The PDK used here is ASAP7 with modified .lib files: the timing, capacitance and power values were changed, while the .lef, .gds and wire RC files are unchanged. All results below are for the modified .lib, and differ from what the original PDK gives.

**src/rtl/lfsr_shift_reg.sv**
```systemverilog
// lfsr_shift_reg: WIDTH-bit state register with parallel load, bidirectional serial shift,
// Fibonacci LFSR stepping, step counter, wrap pulse and lockup flag. Optional: LFSR_LOCKUP_RECOVER_EN.
module lfsr_shift_reg #(
    parameter int unsigned      WIDTH = 4,
    parameter logic [WIDTH-1:0] TAPS  = 4'b1100,
    parameter logic [WIDTH-1:0] SEED  = 4'b0001,
    parameter int unsigned      CNT_W = 8
) (
    input  logic             Clk,
    input  logic             Reset,
    input  logic             Load,
    input  logic [WIDTH-1:0] LoadData,
    input  logic             En,
    input  logic [1:0]       Mode,
    input  logic             SerIn,
    output logic [WIDTH-1:0] Q,
    output logic             SerOut,
    output logic [CNT_W-1:0] StepCnt,
    output logic             Wrap,
    output logic             Lockup
);

    typedef enum logic [1:0] {
        MODE_HOLD = 2'b00,
        MODE_SHL  = 2'b01,
        MODE_SHR  = 2'b10,
        MODE_LFSR = 2'b11
    } mode_e;

    mode_e            mode;
    logic [WIDTH-1:0] q_q, q_d;
    logic [WIDTH-1:0] ref_q, ref_d;
    logic [CNT_W-1:0] cnt_q, cnt_d;
    logic             wrap_q, wrap_d;
    logic             fb;

    assign mode = mode_e'(Mode);
    assign fb   = ^(q_q & TAPS);

    always_comb begin
        q_d    = q_q;
        ref_d  = ref_q;
        cnt_d  = cnt_q;
        wrap_d = 1'b0;
        if (Load) begin
            q_d   = LoadData;
            cnt_d = '0;
            // An all-zero load must not become the wrap reference.
            if (LoadData != '0) ref_d = LoadData;
        end else if (En) begin
            unique case (mode)
                MODE_HOLD: ;
                MODE_SHL: begin
                    q_d   = {q_q[WIDTH-2:0], SerIn};
                    cnt_d = cnt_q + CNT_W'(1);
                end
                MODE_SHR: begin
                    q_d   = {SerIn, q_q[WIDTH-1:1]};
                    cnt_d = cnt_q + CNT_W'(1);
                end
                MODE_LFSR: begin
`ifdef LFSR_LOCKUP_RECOVER_EN
                    if (q_q == '0) begin
                        q_d   = ref_q;
                        cnt_d = '0;
                    end else
`endif
                    begin
                        q_d    = {q_q[WIDTH-2:0], fb};
                        cnt_d  = cnt_q + CNT_W'(1);
                        wrap_d = ({q_q[WIDTH-2:0], fb} == ref_q);
                    end
                end
            endcase
        end
    end

    always_ff @(posedge Clk or posedge Reset) begin
        if (Reset) begin
            q_q    <= SEED;
            ref_q  <= SEED;
            cnt_q  <= '0;
            wrap_q <= 1'b0;
        end else begin
            q_q    <= q_d;
            ref_q  <= ref_d;
            cnt_q  <= cnt_d;
            wrap_q <= wrap_d;
        end
    end

    assign Q       = q_q;
    assign StepCnt = cnt_q;
    assign Wrap    = wrap_q;
    assign SerOut  = (mode == MODE_SHR) ? q_q[0] : q_q[WIDTH-1];
    assign Lockup  = (mode == MODE_LFSR) && (q_q == '0);

endmodule
```
**config.mk**
```make
export PLATFORM = asap7
export DESIGN_NAME = lfsr_shift_reg
export DESIGN_NICKNAME = d
export VERILOG_FILES = /design/src/rtl/lfsr_shift_reg.sv
export SDC_FILE = /design/constraint.sdc
export NUM_CORES = 1
export LEC_CHECK = 0
export BC_NLDM_LIB_FILES = /design/modified/asap7sc7p5t_AO_RVT_FF_nldm_211120.lib /design/modified/asap7sc7p5t_INVBUF_RVT_FF_nldm_220122.lib /design/modified/asap7sc7p5t_OA_RVT_FF_nldm_211120.lib /design/modified/asap7sc7p5t_SIMPLE_RVT_FF_nldm_211120.lib /design/modified/asap7sc7p5t_SEQ_RVT_FF_nldm_220123.lib
export BUFFER_PORTS_ARGS = -buffer_cell BUFx3_ASAP7_75t_R
export CORE_MARGIN = 2
export CORE_UTILIZATION = 50
export CORNER = BC
export CTS_BUF_LIST = BUFx8_ASAP7_75t_R
export DETAILED_ROUTE_END_ITERATION = 16
export PLACE_DENSITY_LB_ADDON = 0.25
export SLEW_MARGIN = 20
export SYNTH_ARGS = -nofsm -noshare
export SYNTH_HDL_FRONTEND = slang
export SYNTH_SLANG_ARGS = --single-unit
```
**constraint.sdc**
```tcl
# times in ps, capacitances in fF
create_clock -name Clk -period 370 [get_ports Clk]
set_clock_uncertainty 20 [all_clocks]
set_input_delay 18.5 -clock Clk [delete_from_list [all_inputs] [get_ports Clk]]
set_output_delay 18.5 -clock Clk [all_outputs]
set_load 3 [all_outputs]
```
**asap7_excerpts/config.mk**
```make
# Some lines of asap7/config.mk
# The design's config.mk overrides what is set with ?=.
export DONT_USE_CELLS          = *x1p*_ASAP7* *xp*_ASAP7*
export DONT_USE_CELLS          += SDF* ICG*
export IO_PLACER_H             ?= M4
export IO_PLACER_V             ?= M5
export PLACE_DENSITY ?= 0.60
export MIN_ROUTING_LAYER       ?= M2
export MIN_CLK_ROUTING_LAYER   ?= M4
export MAX_ROUTING_LAYER       ?= M7
```
**asap7_excerpts/tech.lef**
```lef
# Some lines of asap7/lef/asap7_tech_1x_201209.lef
LAYER M1
  TYPE ROUTING ;
  DIRECTION VERTICAL ;
  PITCH 0.036 ;
  WIDTH 0.018 ;
END M1
LAYER M2
  TYPE ROUTING ;
  DIRECTION HORIZONTAL ;
  WIDTH 0.018 ;
  PITCH 0.045 0.036 ;
END M2
LAYER M3
  TYPE ROUTING ;
  DIRECTION VERTICAL ;
  PITCH 0.036 ;
  WIDTH 0.018 ;
END M3
LAYER M4
  TYPE ROUTING ;
  DIRECTION HORIZONTAL ;
  PITCH 0.048 ;
  WIDTH 0.024 ;
END M4
LAYER M5
  TYPE ROUTING ;
  DIRECTION VERTICAL ;
  PITCH 0.048 ;
  WIDTH 0.024 ;
END M5
LAYER M6
  TYPE ROUTING ;
  DIRECTION HORIZONTAL ;
  PITCH 0.064 ;
  WIDTH 0.032 ;
END M6
LAYER M7
  TYPE ROUTING ;
  DIRECTION VERTICAL ;
  PITCH 0.064 ;
  WIDTH 0.032 ;
  TYPE ROUTING ;
  DIRECTION VERTICAL ;
END M7
# Some lines of asap7/lef/asap7sc7p5t_28_R_1x_220121a.lef
SITE asap7sc7p5t
  CLASS CORE ;
  SIZE 0.054 BY 0.270 ;
END asap7sc7p5t
```
**asap7_excerpts/setRC.tcl**
```tcl
# Some lines of asap7/setRC.tcl
# kohm/um and fF/um, for estimates until the routed wires are extracted.
set_layer_rc -layer M2 -resistance 4.62311E-02 -capacitance 1.84542E-01
set_layer_rc -layer M3 -resistance 3.63251E-02 -capacitance 1.53955E-01
set_layer_rc -layer M4 -resistance 2.03083E-02 -capacitance 1.89434E-01
set_layer_rc -layer M5 -resistance 1.93005E-02 -capacitance 1.71593E-01
set_layer_rc -layer M6 -resistance 1.18619E-02 -capacitance 1.76146E-01
set_layer_rc -layer M7 -resistance 1.25311E-02 -capacitance 1.47030E-01
set_wire_rc -signal -resistance 3.23151E-02 -capacitance 1.73323E-01
set_wire_rc -clock -resistance 5.13971E-02 -capacitance 1.44549E-01
```
**asap7_excerpts/modified/cells.lib**
```liberty
/* modified .lib: these are not the original PDK's values */
/* An excerpt, not the whole library; the values are the modified ones that the flow read. Cells:
   for some kinds of gate, the type with the most total area after synthesis. Some cells of the
   worst setup path after layout are included. Some of that path's arcs have their delay table, with
   only the index points near the path's slews and loads. Further tables are examples, with their
   first few index points only. Units and nominal conditions, the same in each file, are given once.
   Other cells, attributes and tables are omitted. */
/* /design/modified/asap7sc7p5t_AO_RVT_FF_nldm_211120.lib (modified) */
library (asap7sc7p5t_AO_RVT_FF_nldm_211120) {
  delay_model : table_lookup;
  capacitive_load_unit (1,ff);
  leakage_power_unit : "1pW";
  time_unit : "1ps";
  voltage_unit : "1V";
  nom_voltage : 0.77;
  lu_table_template (delay_template_7x7_x1) {
    variable_1 : input_net_transition;
    variable_2 : total_output_net_capacitance;
  }
  cell (AO221x1_ASAP7_75t_R) {
    area : 0.1458;
    leakage_power () {
      value : 125.767;
    }
    pin (Y) {
      direction : output;
      function : "(A1 * A2) + (B1 * B2) + (C)";
      max_capacitance : 46.08;
      timing () {
        related_pin : "A1";
        timing_sense : positive_unate;
        timing_type : combinational;
        cell_rise (delay_template_7x7_x1) {
          index_1 ("5, 10");
          index_2 ("0.72, 1.44, 2.88");
          values ( \
            "16.1153, 18.1834, 21.7373", \
            "17.1988, 19.2697, 22.8341" \
          );
        }
      }
    }
    pin (A1) {
      direction : input;
      capacitance : 0.450982;
    }
    pin (A2) {
      direction : input;
      capacitance : 0.421582;
    }
    pin (B1) {
      direction : input;
      capacitance : 0.490574;
    }
    pin (B2) {
      direction : input;
      capacitance : 0.462324;
    }
    pin (C) {
      direction : input;
      capacitance : 0.459594;
    }
  }
}
/* /design/modified/asap7sc7p5t_INVBUF_RVT_FF_nldm_220122.lib (modified) */
library (asap7sc7p5t_INVBUF_RVT_FF_nldm_211120) {
  lu_table_template (delay_template_7x7_x1) {
    variable_1 : input_net_transition;
    variable_2 : total_output_net_capacitance;
  }
  power_lut_template (power_template_7x7_x1) {
    variable_1 : input_transition_time;
    variable_2 : total_output_net_capacitance;
  }
  cell (BUFx2_ASAP7_75t_R) {
    area : 0.0729;
    leakage_power () {
      value : 89.588;
    }
    pin (Y) {
      direction : output;
      function : "A";
      max_capacitance : 92.16;
      timing () {
        related_pin : "A";
        timing_sense : positive_unate;
        timing_type : combinational;
        cell_rise (delay_template_7x7_x1) {
          index_1 ("5, 10");
          index_2 ("1.44, 2.88, 5.76");
          values ( \
            "8.46978, 9.99623, 12.703", \
            "9.4875, 11.0101, 13.7184" \
          );
        }
      }
    }
    pin (A) {
      direction : input;
      capacitance : 0.542419;
    }
  }
  cell (INVx1_ASAP7_75t_R) {
    area : 0.04374;
    leakage_power () {
      value : 45.3365;
    }
    pin (Y) {
      direction : output;
      function : "!A";
      max_capacitance : 46.08;
      timing () {
        related_pin : "A";
        timing_sense : negative_unate;
        timing_type : combinational;
        cell_rise (delay_template_7x7_x1) {
          index_1 ("5, 10, 20");
          index_2 ("0.72, 1.44");
          values ( \
            "3.34624, 4.6186", \
            "4.2985, 5.70207", \
            "5.64612, 7.51049" \
          );
        }
      }
      internal_power () {
        related_pin : "A";
        rise_power (power_template_7x7_x1) {
          index_1 ("5, 10");
          index_2 ("0.72, 1.44, 2.88");
          values ( \
            "0.115524, 0.118979, 0.121814", \
            "0.11123, 0.11331, 0.115414" \
          );
        }
      }
    }
    pin (A) {
      direction : input;
      capacitance : 0.55381;
    }
  }
}
/* /design/modified/asap7sc7p5t_OA_RVT_FF_nldm_211120.lib (modified) */
library (asap7sc7p5t_OA_RVT_FF_nldm_211120) {
  lu_table_template (delay_template_7x7_x1) {
    variable_1 : input_net_transition;
    variable_2 : total_output_net_capacitance;
  }
  cell (OAI21x1_ASAP7_75t_R) {
    area : 0.11664;
    leakage_power () {
      value : 86.9959;
    }
    pin (Y) {
      direction : output;
      function : "(!A1 * !A2) + (!B)";
      max_capacitance : 46.08;
      timing () {
        related_pin : "A1";
        timing_sense : negative_unate;
        timing_type : combinational;
        cell_rise (delay_template_7x7_x1) {
          index_1 ("5, 10");
          index_2 ("0.72, 1.44");
          values ( \
            "5.48935, 6.86883", \
            "6.57325, 7.93109" \
          );
        }
      }
    }
    pin (A1) {
      direction : input;
      capacitance : 0.9418;
    }
    pin (A2) {
      direction : input;
      capacitance : 0.819979;
    }
    pin (B) {
      direction : input;
      capacitance : 1.04796;
    }
  }
}
/* /design/modified/asap7sc7p5t_SIMPLE_RVT_FF_nldm_211120.lib (modified) */
library (asap7sc7p5t_SIMPLE_RVT_FF_nldm_250407) {
  lu_table_template (delay_template_7x7) {
    variable_1 : input_net_transition;
    variable_2 : total_output_net_capacitance;
  }
  power_lut_template (power_template_7x7) {
    variable_1 : input_transition_time;
    variable_2 : total_output_net_capacitance;
  }
  cell (AND2x2_ASAP7_75t_R) {
    area : 0.08748;
    cell_leakage_power : 129.773;
    leakage_power () {
      value : 129.773;
    }
    pin (Y) {
      direction : output;
      function : "(A * B)";
      max_capacitance : 92.16;
    }
    pin (A) {
      direction : input;
      capacitance : 0.588148;
    }
    pin (B) {
      direction : input;
      capacitance : 0.600091;
    }
  }
  cell (AND2x4_ASAP7_75t_R) {
    area : 0.1458;
    pin (Y) {
      direction : output;
      function : "(A * B)";
      max_capacitance : 184.32;
      timing () {
        related_pin : "B";
        timing_sense : positive_unate;
        timing_type : combinational;
        cell_rise (delay_template_7x7) {
          index_1 ("10, 20");
          index_2 ("2.88, 5.76");
          values ( \
            "12.25, 14.2187", \
            "14.2868, 16.2671" \
          );
        }
      }
    }
    pin (A) {
      direction : input;
      capacitance : 1.17342;
    }
    pin (B) {
      direction : input;
      capacitance : 1.13079;
    }
  }
  cell (NAND2x1_ASAP7_75t_R) {
    area : 0.08748;
    cell_leakage_power : 60.6089;
    leakage_power () {
      value : 60.6089;
    }
    pin (Y) {
      direction : output;
      function : "(!A) + (!B)";
      max_capacitance : 46.08;
      timing () {
        related_pin : "A";
        timing_sense : negative_unate;
        timing_type : combinational;
        cell_rise (delay_template_7x7) {
          index_1 ("5, 10");
          index_2 ("0.72, 1.44, 2.88");
          values ( \
            "7.36719, 9.26934, 12.9668", \
            "8.92428, 10.8378, 14.5605" \
          );
        }
      }
    }
    pin (A) {
      direction : input;
      capacitance : 1.12214;
    }
    pin (B) {
      direction : input;
      capacitance : 1.12377;
    }
  }
  cell (NOR2x1_ASAP7_75t_R) {
    area : 0.08748;
    cell_leakage_power : 35.7809;
    leakage_power () {
      value : 35.7809;
    }
    pin (Y) {
      direction : output;
      function : "(!A * !B)";
      max_capacitance : 46.08;
      timing () {
        related_pin : "A";
        timing_sense : negative_unate;
        timing_type : combinational;
        cell_rise (delay_template_7x7) {
          index_1 ("5, 10");
          index_2 ("0.72, 1.44");
          values ( \
            "4.66781, 5.96741", \
            "5.50625, 6.84733" \
          );
        }
      }
    }
    pin (A) {
      direction : input;
      capacitance : 1.1657;
    }
    pin (B) {
      direction : input;
      capacitance : 1.18148;
    }
  }
  cell (OR3x4_ASAP7_75t_R) {
    area : 0.13122;
    cell_leakage_power : 177.818;
    leakage_power () {
      value : 177.818;
    }
    pin (Y) {
      direction : output;
      function : "(A) + (B) + (C)";
      max_capacitance : 184.32;
    }
    pin (A) {
      direction : input;
      capacitance : 0.55628;
    }
    pin (B) {
      direction : input;
      capacitance : 0.521313;
    }
    pin (C) {
      direction : input;
      capacitance : 0.545933;
    }
  }
  cell (OR4x1_ASAP7_75t_R) {
    area : 0.10206;
    pin (Y) {
      direction : output;
      function : "(A) + (B) + (C) + (D)";
      max_capacitance : 46.08;
      timing () {
        related_pin : "B";
        timing_sense : positive_unate;
        timing_type : combinational;
        cell_fall (delay_template_7x7) {
          index_1 ("10, 20, 40, 80");
          index_2 ("1.44, 2.88");
          values ( \
            "20.3954, 23.8741", \
            "21.9739, 25.4543", \
            "24.9054, 28.4385", \
            "29.4488, 33.0702" \
          );
        }
      }
    }
    pin (A) {
      direction : input;
      capacitance : 0.558391;
    }
    pin (B) {
      direction : input;
      capacitance : 0.521598;
    }
    pin (C) {
      direction : input;
      capacitance : 0.520484;
    }
    pin (D) {
      direction : input;
      capacitance : 0.535877;
    }
  }
  cell (OR5x1_ASAP7_75t_R) {
    area : 0.11664;
    pin (Y) {
      direction : output;
      function : "(A) + (B) + (C) + (D) + (E)";
      max_capacitance : 46.08;
      timing () {
        related_pin : "E";
        timing_sense : positive_unate;
        timing_type : combinational;
        cell_fall (delay_template_7x7) {
          index_1 ("10, 20");
          index_2 ("1.44, 2.88");
          values ( \
            "26.2782, 30.0985", \
            "27.3563, 31.1712" \
          );
        }
      }
    }
    pin (A) {
      direction : input;
      capacitance : 0.482239;
    }
    pin (B) {
      direction : input;
      capacitance : 0.444106;
    }
    pin (C) {
      direction : input;
      capacitance : 0.442403;
    }
    pin (D) {
      direction : input;
      capacitance : 0.442748;
    }
    pin (E) {
      direction : input;
      capacitance : 0.477402;
    }
  }
  cell (TIEHIx1_ASAP7_75t_R) {
    area : 0.04374;
    cell_leakage_power : 1.31457;
    leakage_power () {
      value : 1.31457;
    }
    pin (H) {
      direction : output;
      function : "1";
    }
  }
  cell (XNOR2x1_ASAP7_75t_R) {
    area : 0.17496;
    pin (Y) {
      direction : output;
      function : "(A * B) + (!A * !B)";
      max_capacitance : 46.08;
      timing () {
        related_pin : "B";
        timing_sense : non_unate;
        timing_type : combinational;
        cell_rise (delay_template_7x7) {
          index_1 ("5, 10, 20");
          index_2 ("0.72, 1.44, 2.88");
          values ( \
            "6.5908, 8.29833, 11.6083", \
            "7.65379, 9.35088, 12.6658", \
            "9.22478, 11.2058, 14.7682" \
          );
        }
      }
    }
    pin (A) {
      direction : input;
      capacitance : 1.54672;
    }
    pin (B) {
      direction : input;
      capacitance : 1.5633;
    }
  }
  cell (XNOR2x2_ASAP7_75t_R) {
    area : 0.16038;
    cell_leakage_power : 209.936;
    leakage_power () {
      value : 209.936;
    }
    pin (Y) {
      direction : output;
      function : "(A * B) + (!A * !B)";
      max_capacitance : 92.16;
      internal_power () {
        related_pin : "B";
        rise_power (power_template_7x7) {
          index_1 ("5, 10, 20");
          index_2 ("1.44, 2.88, 5.76");
          values ( \
            "0.93532, 0.95008, 0.962607", \
            "0.926385, 0.940262, 0.953555", \
            "0.920968, 0.935123, 0.94854" \
          );
        }
      }
    }
    pin (A) {
      direction : input;
      capacitance : 0.995661;
    }
    pin (B) {
      direction : input;
      capacitance : 0.933193;
    }
  }
}
/* /design/modified/asap7sc7p5t_SEQ_RVT_FF_nldm_220123.lib (modified) */
library (asap7sc7p5t_SEQ_RVT_FF_nldm_220123) {
  lu_table_template (delay_template_7x7) {
    variable_1 : input_net_transition;
    variable_2 : total_output_net_capacitance;
  }
  power_lut_template (passive_power_template_7x1) {
    variable_1 : input_transition_time;
  }
  cell (DFFASRHQNx1_ASAP7_75t_R) {
    area : 0.37908;
    leakage_power () {
      value : 177.324;
    }
    pin (QN) {
      direction : output;
      function : "IQN";
      max_capacitance : 46.08;
      timing () {
        related_pin : "CLK";
        timing_sense : non_unate;
        timing_type : rising_edge;
        cell_fall (delay_template_7x7) {
          index_1 ("5, 10, 20");
          index_2 ("2.88, 5.76, 11.52");
          values ( \
            "36.4701, 43.9841, 56.102", \
            "37.6697, 45.1814, 57.2989", \
            "39.8573, 47.3694, 59.4848" \
          );
        }
      }
    }
    pin (CLK) {
      direction : input;
      capacitance : 0.377364;
      internal_power () {
        when : "(!D * !RESETN * !SETN * !QN)";
        rise_power (passive_power_template_7x1) {
          index_1 ("5, 10");
          values ( \
            "0.22077, 0.217576" \
          );
        }
      }
    }
    pin (D) {
      direction : input;
      capacitance : 0.467572;
    }
    pin (RESETN) {
      direction : input;
      capacitance : 0.602182;
    }
    pin (SETN) {
      direction : input;
      capacitance : 0.873345;
    }
    ff (IQN,IQNN) {
      clear : "!SETN";
      clocked_on : "CLK";
      next_state : "!D";
      preset : "!RESETN";
    }
  }
}
```
Results with the modified .lib:
# The excerpt's cells in the synthesized netlist
[synth_cell_usage]
columns = ["cell_type", "n", "total_area_um2"]
rows = [
  ["DFFASRHQNx1", 17, 6.444],
  ["XNOR2x2", 6, 0.962],
  ["INVx1", 15, 0.656],
  ["OAI21x1", 5, 0.583],
  ["AND2x2", 6, 0.525],
  ["NOR2x1", 6, 0.525],
  ["XNOR2x1", 3, 0.525],
  ["AO221x1", 3, 0.437],
  ["OR3x4", 2, 0.262],
  ["OR4x1", 2, 0.204],
  ["AND2x4", 1, 0.146],
  ["BUFx2", 2, 0.146],
  ["OR5x1", 1, 0.117],
  ["NAND2x1", 1, 0.087],
  ["TIEHIx1", 1, 0.044],
  ["other types (14)", 27, 2.712],
  ["all cells", 98, 14.376],
]

# Cell delays on the worst setup path of the routed design
# Loads are pin plus wire capacitance. Wire resistance can move a delay away from a plain table lookup.
[layout_path_start]
kind = "reg-to-reg"
launch_clk_at_ps = 21.0
[layout_arcs]
columns = ["cell_type", "arc", "edges", "input_wire_delay_ps", "input_transition_ps", "output_load_fF", "cell_delay_ps", "out_arrival_ps"]
rows = [
  ["DFFASRHQNx1", "CLK->QN", "rise->fall", 0.0, 6.1, 2.94, 36.8, 57.8],
  ["OR4x1", "B->Y", "fall->fall", 0.2, 21.5, 2.79, 25.2, 83.2],
  ["OR5x1", "E->Y", "fall->fall", 0.6, 15.8, 2.38, 29.3, 113.2],
  ["XNOR2x1", "B->Y", "fall->rise", 0.2, 15.4, 1.27, 9.9, 123.2],
  ["AND2x4", "B->Y", "rise->rise", 0.1, 12.6, 0.51, 11.1, 134.4],
]
[layout_capture]
arrival_time_ps = 134.5
required_time_ps = 360.5
slack_ps = 226.0

Results with the modified .lib:
==> impl_metrics.env <==
export IMPL_num_nets_final=168
export IMPL_nFillCells=147
export IMPL_area_growth_pct=37.7
export IMPL_path_clk_slew_ps=6
export IMPL_cts_tree="done"
export IMPL_end_kind="register"
export IMPL_grt_pass1_wl_um=513
export IMPL_grt_pass1_vias=1060
export IMPL_final_core_util_pct=72.9
export IMPL_synth_seq_cells=17
export IMPL_rows=19
export IMPL_ys_seq_area_share_pct=44.8
export IMPL_viasPerCell=5.72
export IMPL_finalWeightedCongestion=0.522
export IMPL_slew_headroom_pct=82.0
export IMPL_cts_sinks=17
export IMPL_via_count=1109
export IMPL_final_setup_tns_ps=0
export IMPL_routedWlPerCell_um=1.60
export IMPL_synth_most_common_cell="DFFASRHQNx1"
export IMPL_seq_area_um2=6.44
export IMPL_hp_class="input pin to register"
export IMPL_fin_crit_sh_pct=38.9
export IMPL_syn_inst=98
export IMPL_period_needed_ps=144
export IMPL_setup_viol=0
export IMPL_post_cts_repair_setup_buffers=0
export IMPL_wl_m4_um=33
export IMPL_powerDensity_nw_per_um2=6660
export IMPL_synth_top_area_share_pct=44.8
export IMPL_core_um2=27.1
export IMPL_dpl_hpwl_um=238
export IMPL_start_kind="register"
export IMPL_multi_input_area_um2=6.79
export IMPL_synth_area_top_cells="DFFASRHQNx1 45%, XNOR2x2 6.7%, INVx1 4.6%"
export IMPL_ys_warn_count=1
export IMPL_cts_buffers=3
export IMPL_crit_fanout=4
export IMPL_p_seq_share_pct=29.7
export IMPL_rsz0062_at_grt="no"
export IMPL_drive_gt1_share_pct=44.9
export IMPL_tightest_slew_ps=57.7
export IMPL_dr_pass1_iters=3
export IMPL_fp_dieW_um=9.36
export IMPL_cts_root_buf="BUFx8"
export IMPL_finalNonFillerCells=194
export IMPL_report_final_slew_viol_count=0
export IMPL_overflow=0
export IMPL_yosysUniqueCellTypes=29
export IMPL_start_util_pct=53.0
export IMPL_num_antenna_cells=0
export IMPL_drv_cap=0
export IMPL_cts_htree_levels=1
export IMPL_report_final_hold_viol_count=0
export IMPL_port_buffers=25
export IMPL_peakVddDrop_mv=4.10
export IMPL_dr_max_layer_used="M5"
export IMPL_synthTopCellsByCount="17 x DFFASRHQNx1, 15 x INVx1, 6 x AND2x2, 6 x NOR2x1, 6 x XNOR2x2"
export IMPL_clock_path_buffers=2
export IMPL_cp_data_arrival_time_ps=134
export IMPL_routed_wl_um=311
export IMPL_outcome="finished clean"
export IMPL_grt_max_degree=18
export IMPL_intPower_w=0.0000881
export IMPL_critPathRequiredTime_ps=361
export IMPL_pwr_share_comb_pct=31.0
export IMPL_yosysTopAreaCell="DFFASRHQNx1"
export IMPL_fp_dieH_um=9.36
export IMPL_async_reset_ff_share_pct=100
export IMPL_max_freq_mhz=6950
export IMPL_drtIter0Drc=51
export IMPL_dp_cells=173
export IMPL_syn_area_um2=14.4
export IMPL_track_usage_pct=4.53
export IMPL_design_portCount=26
export IMPL_clkPwrFrac_pct=39.3
export IMPL_leakagePower_nw=11.4
export IMPL_finalPower_w=0.000132
export IMPL_p_switching_w=0.0000438
export IMPL_wl_m3_um=148
export IMPL_die_area_um2=87.6
export IMPL_ys_flop_type="DFFASRHQNx1"
export IMPL_drc=0
export IMPL_clock_latency_ps=21
export IMPL_ant_nets=0
export IMPL_drt_m2_wl_um=117
export IMPL_sw_frac_of_total_pct=33.2
export IMPL_avgSynthCellArea_um2=0.147
export IMPL_path_class="register to register"
-- cells in the final DEF, fill, tap and decap left out, types with 2 or more instances in the layout --
cell,n
BUFx3,25
DFFASRHQNx1,17
TIEHIx1,17
BUFx2,17
INVx1,16
XNOR2x2,6
AND2x2,6
NOR2x1,6
OAI21x1,5
AND3x1,5
AO21x1,4
XNOR2x1,3
OA211x2,3
OA21x2,3
AO221x1,3
BUFx8,3
OR3x4,2
OR4x1,2
OR3x1,2
AND4x1,2
-- cells by family after synthesis --
group	Yosys count	synth area share [%]
DFF	17	44.8
xor gates and xnor gates	9	10.3
and+or+nand+nor	31	20.8
other	1	0.304
buffers and inverters	20	7.61
AOI/OAI and AO/OA	20	16.1
-- registers in the layout, indices dropped and copies added (netlist names) --
signal   cells
Wrap         1
Q            4
StepCnt      8
ref_q        4
-- path summary, 6_finish.rpt --
| check | start | to | slack [ps] | cells after the start |
|---|---|---|---|---|
| setup / recovery | StepCnt[1]$_DFFE_PP0P_ | StepCnt[7]$_DFFE_PP0P_ | 226 | 4 |
| hold / removal | Load | Q[2]$_DFFE_PP0P_ | 2 | 3 |
| setup reg to reg | StepCnt[1]$_DFFE_PP0P_ | StepCnt[7]$_DFFE_PP0P_ | 226 | 4 |
| hold reg to reg | StepCnt[6]$_DFFE_PP0P_ | StepCnt[6]$_DFFE_PP0P_ | 18 | 2 |
| max in group asynchronous | Reset | Q[0]$_DFFE_PP1P_ | 302 | 4 |
| min in group asynchronous | Reset | Wrap$_DFF_PP0_ | 4 | 4 |
-- cell type report --
type	count	share of cell area (%)
clock buffer	3	2.65
clock inverter	1	0.221
inverter	16	3.61
multi-input combinational	60	34.3
sequential	17	32.5
tap	38	5.60
tie	17	3.76
timing repair buffer	42	17.3
-- critical path: stages (launching register included) --
cell,delay [ps]
DFFASRHQNx1,37
OR4x1,25
OR5x1,29
XNOR2x1,10
AND2x4,11
-- per-layer routing --
layer  track usage (%)  vias to the layer above
M3                8.43                       64
M2                9.51                      609
M1                   -                      421
M4                2.54                       15
M6                   0                        0
M7                   0                        -
M5                1.78                        0
-- timing repair --
item                                    4_1_cts  5_1_grt
hold buffers                                 17        0
resized for setup                             0        0
endpoints found under the setup margin        0        0
hold endpoints to repair                     28        0
-- metrics by stage --
step	hold WS, ps	instance area (um2)	worst slack [ps]
3_5_place_dp	9.12	18.0	227
5_1_grt	2.56	19.8	222
2_1_floorplan	-0.263	15.1	231
6_report	2.35	19.8	226
3_3_place_gp	8.93	18.0	229
4_1_cts	1.99	19.8	226
-- power groups by stage --
stage,clock network [W],logic (W),registers (W)
after floorplan,0,0.0000267,0.0000388
after global placement,0,0.0000362,0.0000393
after detailed placement,0,0.0000365,0.0000395
after CTS,0.0000520,0.0000409,0.0000392
after global routing,0.0000552,0.0000430,0.0000395
final,0.0000518,0.0000409,0.0000392
No activity file was read; power rests on OpenSTA's default activity.
